File: config.mk
export PLATFORM = ihp-sg13g2
export DESIGN_NAME = fetch_unit
export DESIGN_NICKNAME = d
export VERILOG_FILES = /design/src/rtl/fetch_unit.sv
export SDC_FILE = /design/constraint.sdc
export NUM_CORES = 1
export LEC_CHECK = 0
export BUFFER_PORTS_ARGS = -buffer_cell sg13g2_buf_2
export CORE_UTILIZATION = 58
export CTS_CLUSTER_SIZE = 4
export DETAILED_ROUTE_END_ITERATION = 16
export PLACE_DENSITY = 0.82
export SLEW_MARGIN = 20
export SYNTH_ARGS = -nofsm -noshare
export SYNTH_HDL_FRONTEND = slang
export SYNTH_SLANG_ARGS = --single-unit
File: constraint.sdc
create_clock -name i_clk -period 1.7 [get_ports i_clk]
set_input_delay 0 -clock i_clk [delete_from_list [all_inputs] [get_ports i_clk]]
set_output_delay 0 -clock i_clk [all_outputs]
set_load 0.005 [all_outputs]
File: src/rtl/fetch_unit.sv
// fetch_unit: pipelined instruction fetch with a credit-limited prefetch FIFO and redirect flush
module fetch_unit #(
  parameter int                 ADDR_W   = 32,
  parameter logic [ADDR_W-1:0]  RESET_PC = '0,
  parameter int                 DEPTH    = 4
) (
  input  logic              i_clk,
  input  logic              i_reset,
  output logic              o_imem_req_vld,
  output logic [ADDR_W-1:0] o_imem_addr,
  input  logic              i_imem_req_rdy,
  input  logic              i_imem_rsp_vld,
  input  logic [31:0]       i_imem_rsp_data,
  input  logic              i_redirect_vld,
  input  logic [ADDR_W-1:0] i_redirect_pc,
  output logic              o_inst_vld,
  output logic [31:0]       o_inst,
  output logic [ADDR_W-1:0] o_inst_pc,
  input  logic              i_inst_rdy,
  output logic              o_insn_vld,
  output logic [ADDR_W-1:0] o_pc_debug
);
  localparam int CW = $clog2(DEPTH + 1);
  localparam int PW = $clog2(DEPTH);
  localparam logic [CW:0] CREDITS = (CW + 1)'(DEPTH);
  logic [31:0]       data_q [DEPTH];
  logic [ADDR_W-1:0] pc_q   [DEPTH];
  logic [PW-1:0]     wr_ptr, rd_ptr;
  logic [CW-1:0]     count, outstanding, drop_cnt;
  logic [ADDR_W-1:0] fetch_pc, resp_pc, target;
  logic [CW:0]       credit;
  logic              accept, rsp, push, pop;
  logic              unused_redirect_lsbs;
  assign unused_redirect_lsbs = ^i_redirect_pc[1:0];
  // Responses seen with nothing outstanding are leftovers from before a reset.
  always_comb begin
    credit         = {1'b0, outstanding} + {1'b0, count};
    target         = {i_redirect_pc[ADDR_W-1:2], 2'b00};
    o_imem_req_vld = i_reset && (credit < CREDITS) && !i_redirect_vld;
    o_imem_addr    = fetch_pc;
    accept         = o_imem_req_vld && i_imem_req_rdy;
    rsp            = i_imem_rsp_vld && (outstanding != '0);
    push           = rsp && (drop_cnt == '0) && !i_redirect_vld;
    o_inst_vld     = (count != '0) && !i_redirect_vld;
    pop            = o_inst_vld && i_inst_rdy;
    o_inst         = data_q[rd_ptr];
    o_inst_pc      = pc_q[rd_ptr];
  end
  always_ff @(posedge i_clk) begin
    if (push) begin
      data_q[wr_ptr] <= i_imem_rsp_data;
      pc_q[wr_ptr]   <= resp_pc;
    end
  end
  always_ff @(posedge i_clk or negedge i_reset) begin
    if (!i_reset) begin
      fetch_pc    <= RESET_PC;
      resp_pc     <= RESET_PC;
      wr_ptr      <= '0;
      rd_ptr      <= '0;
      count       <= '0;
      outstanding <= '0;
      drop_cnt    <= '0;
      o_insn_vld  <= 1'b0;
      o_pc_debug  <= '0;
    end else begin
      outstanding <= outstanding + CW'(accept) - CW'(rsp);
      o_insn_vld  <= pop;
      if (pop) o_pc_debug <= o_inst_pc;
      if (i_redirect_vld) begin
        fetch_pc <= target;
        resp_pc  <= target;
        wr_ptr   <= '0;
        rd_ptr   <= '0;
        count    <= '0;
        drop_cnt <= outstanding - CW'(rsp);
      end else begin
        if (accept) fetch_pc <= fetch_pc + ADDR_W'(4);
        if (push) begin
          resp_pc <= resp_pc + ADDR_W'(4);
          wr_ptr  <= wr_ptr + PW'(1);
        end
        if (pop) rd_ptr <= rd_ptr + PW'(1);
        count <= count + CW'(push) - CW'(pop);
        if (rsp && drop_cnt != '0) drop_cnt <= drop_cnt - CW'(1);
      end
    end
  end
endmodule
==> out/qor.csv <==
metric,value,unit
status,finished with violations,
violations,fanout limit,
grt_pass1_vias,12313,
cts.path.max_buffers,3,
setup_viol,0,
place_congestion,0.543,
netlist_instances,1221,
drv_fanout,1,
area_growth,31.5,%
viasPerCell,6.15,
crit_fanout,6,
dp_cells,1686,
worst_pin_slew,0.446,ns
fin_skew,0.00943,ns
arrival,1.84,ns
globalRouteTotalUtil,11.3,%
leakagePower,1140,nW
core_area,0.0518,sq mm
ys_ff_latch,352,
finalPower,0.0327,W
fp.dieW,264,microns
fillCellCount,1766,
hold_viol_final,0,
drc,0,
antenna_cells,0,
die_y,264,microns
cts_sinks,352,
routedLengthmetal2,33.3,mm
cp-startpoint,o_imem_addr[10],
synth_area,0.0304,sq mm
final_cells,1871,
synth_ff_type,dfrbpq_1,
end_kind,flip-flop,
taps,0,
tns,0,ns
r2r_end,o_imem_addr[18],
cts_buffers,105,
r2r.worst_path.cells,6,
wirelength,60.4,mm
vias,11511,
globalRoute.totalOverflow,0,
finalNetCount,1935,
wl_per_cell,32.3,microns
grt_pass1_wl,92.5,mm
portBuffers,192,
initial_utilization,58.6,%
dp_hpwl,41.9,mm
vdd_drop_max,0.0121,V
slew_headroom,82.2,%
fmax,639,MHz
metal3_wirelength,25.8,mm
synth_top_area_cell,dfrbpq_1,
fin_hold_ws,0.0290,ns
cp-start-kind,flip-flop,
dieArea,0.0696,sq mm
avgSynthCellArea,24.9,sq um
synthDistinctLibCells,38,
clkLatencyLatePin,0.40,ns
clk_pin_slew,0.02,ns
min_path_type,in2async,
synth_top_area_share,56.8,%
synth.yosys.seq_area_share,56.8,%
synth_area_leaders,"dfrbpq_1 (57%), mux2_1 (17%), mux4_1 (7.8%), buf_8 (2.2%), buf_1 (1.5%)",
row_count,60,
cts_tree,done,
wl_metal4,1.27,mm
power_density,818,mW/mm^2
rsz0062_at_grt,no,
cts_max_level,4,
worstPathRequired,1.97,ns
ioPinCount,201,
reg2reg_from,o_imem_addr[10],
endpoint,o_imem_addr[18],
slew_violations,0,
firstDrtPassIters,4,
yosys_warnings,1,
drt-initial-drc-count,536,
reg2reg_slack,0.13,ns
drive_gt1_share,19.1,%
root_buffer,buf_8,
layout_min_cycle_time,1.57,ns
drv_cap,0,
ant_nets,0,
antenna_found_initial,0,
fin_crit_sh,92.1,%
grt_max_degree,17,
crit_type,reg2reg,
[sequential cells by signal, indices dropped and copies added (netlist names)]
register and count:
count 3, data_q 128, drop_cnt 3, o_imem_addr 30, o_insn_vld 1, o_pc_debug 30
outstanding 3, pc_q 120, rd_ptr 2, resp_pc 30, wr_ptr 2
[layout by cell type, fill, tap and decap left out, drive strengths merged]
master / synthesis / routed
buf: 128 / 456
dfrbpq: 352 / 352
mux2: 294 / 294
tiehi: 1 / 248
dlygate4sd3: 0 / 70
mux4: 62 / 62
nand2: 52 / 52
o21ai: 48 / 48
nand3: 42 / 42
nand4: 33 / 33
xor2: 24 / 24
and2: 19 / 19
inv: 19 / 19
nor2: 19 / 19
a21oi: 18 / 18
xnor2: 18 / 18
and4: 15 / 15
nor4: 12 / 12
nor2b: 11 / 11
or4: 8 / 8
a22oi: 8 / 8
and3: 8 / 8
nor3: 7 / 7
or3: 6 / 6
tielo: 1 / 6
nand2b: 5 / 5
a21o: 4 / 4
or2: 3 / 3
nand3b: 3 / 3
a221oi: 1 / 1
[report_power, final]
group	switching, W	internal, W
Sequential	0.000873	0.0140
Combinational	0.00191	0.00296
Clock	0.00341	0.00956
Total	0.00620	0.0265
[cells by family (layout without fill, tap and decap cells)]
| kind of cell | after synthesis | count (layout) | synth area share, % |
|---|---|---|---|
| other | 2 | 254 | 0.0478 |
| AO/OA/AOI/OAI | 79 | 79 | 2.47 |
| AND/OR/NAND/NOR | 243 | 243 | 7.95 |
| multiplexers | 356 | 356 | 25.4 |
| buffers and inverters | 147 | 545 | 5.39 |
| XOR/XNOR | 42 | 42 | 2.01 |
| flip-flops | 352 | 352 | 56.8 |
[worst max-delay path, cell delays in order (launching register included)]
cell,delay [ns]
dfrbpq_1,0.24
and4_1,0.22
buf_1,0.14
nand4_1,0.23
nor4_2,0.34
a21o_1,0.20
nand3_1,0.07
[Yosys cell counts (2+ instances only)]
library cell and n:
a21o_1 4, a21oi_1 18, a22oi_1 8, and2_1 19, and3_1 7, and4_1 15
buf_1 61, buf_2 25, buf_4 14, buf_8 28, dfrbpq_1 352, inv_1 18
mux2_1 292, mux2_2 2, mux4_1 62, nand2_1 52, nand2b_1 5, nand3_1 42
nand3b_1 3, nand4_1 33, nor2_1 18, nor2b_1 11, nor3_1 4, nor3_2 3
nor4_1 8, nor4_2 4, o21ai_1 48, or2_1 3, or3_1 6, or4_1 8
xnor2_1 18, xor2_1 24
[stage by stage]
step / instance area (sq um) / setup WS [ns] / utilization (%)
finish: 39900 / 0.134 / 77.1
global route: 39900 / 0.0125 / 77.1
CTS: 39900 / 0.0285 / 77.0
detailed placement: 33700 / 0.0821 / 65.0
global placement: 33700 / 0.186 / 65.0
floorplan: 32200 / 0.385 / -
[cell type report]
| class | instances | area (sq um) | area share [%] |
|---|---|---|---|
| clock buffers | 113 | 5100 | 12.8 |
| repair buffers | 413 | 4170 | 10.4 |
| inverters | 19 | 105 | 0.263 |
| multi-input cells | 720 | 11500 | 28.7 |
| tie cells | 254 | 1840 | 4.62 |
| flip-flops and latches | 352 | 17200 | 43.2 |
[worst min-delay path by stage]
stage | from | cells past startpoint | endpoint
floorplan | i_reset | 0 | count[0]
global placement | i_redirect_pc[5] | 3 | resp_pc[5]
detailed placement | i_redirect_pc[5] | 3 | resp_pc[5]
CTS | i_reset | 2 | o_pc_debug[24]
global route | i_reset | 2 | resp_pc[31]
finish | i_reset | 2 | o_pc_debug[24]
[what timing repair did]
| item | 4_1_cts | 5_1_grt |
|---|---|---|
| pin swaps | 0 | 2 |
| endpoints found under the hold margin | 190 | 0 |
| setup endpoints to repair | 16 | 32 |
| setup buffers | 0 | 2 |
| gates resized for setup | 2 | 3 |
| hold buffers | 70 | 0 |
[metal layers]
metal	vias to the layer above	track usage (%)	share of wire, %
Metal5	-	0	0.036
Metal4	2	0.161	2.1
Metal3	219	17.3	43
Metal2	5470	29.0	55
Metal1	5820	-	-
Power figures use the tool's default switching activity.
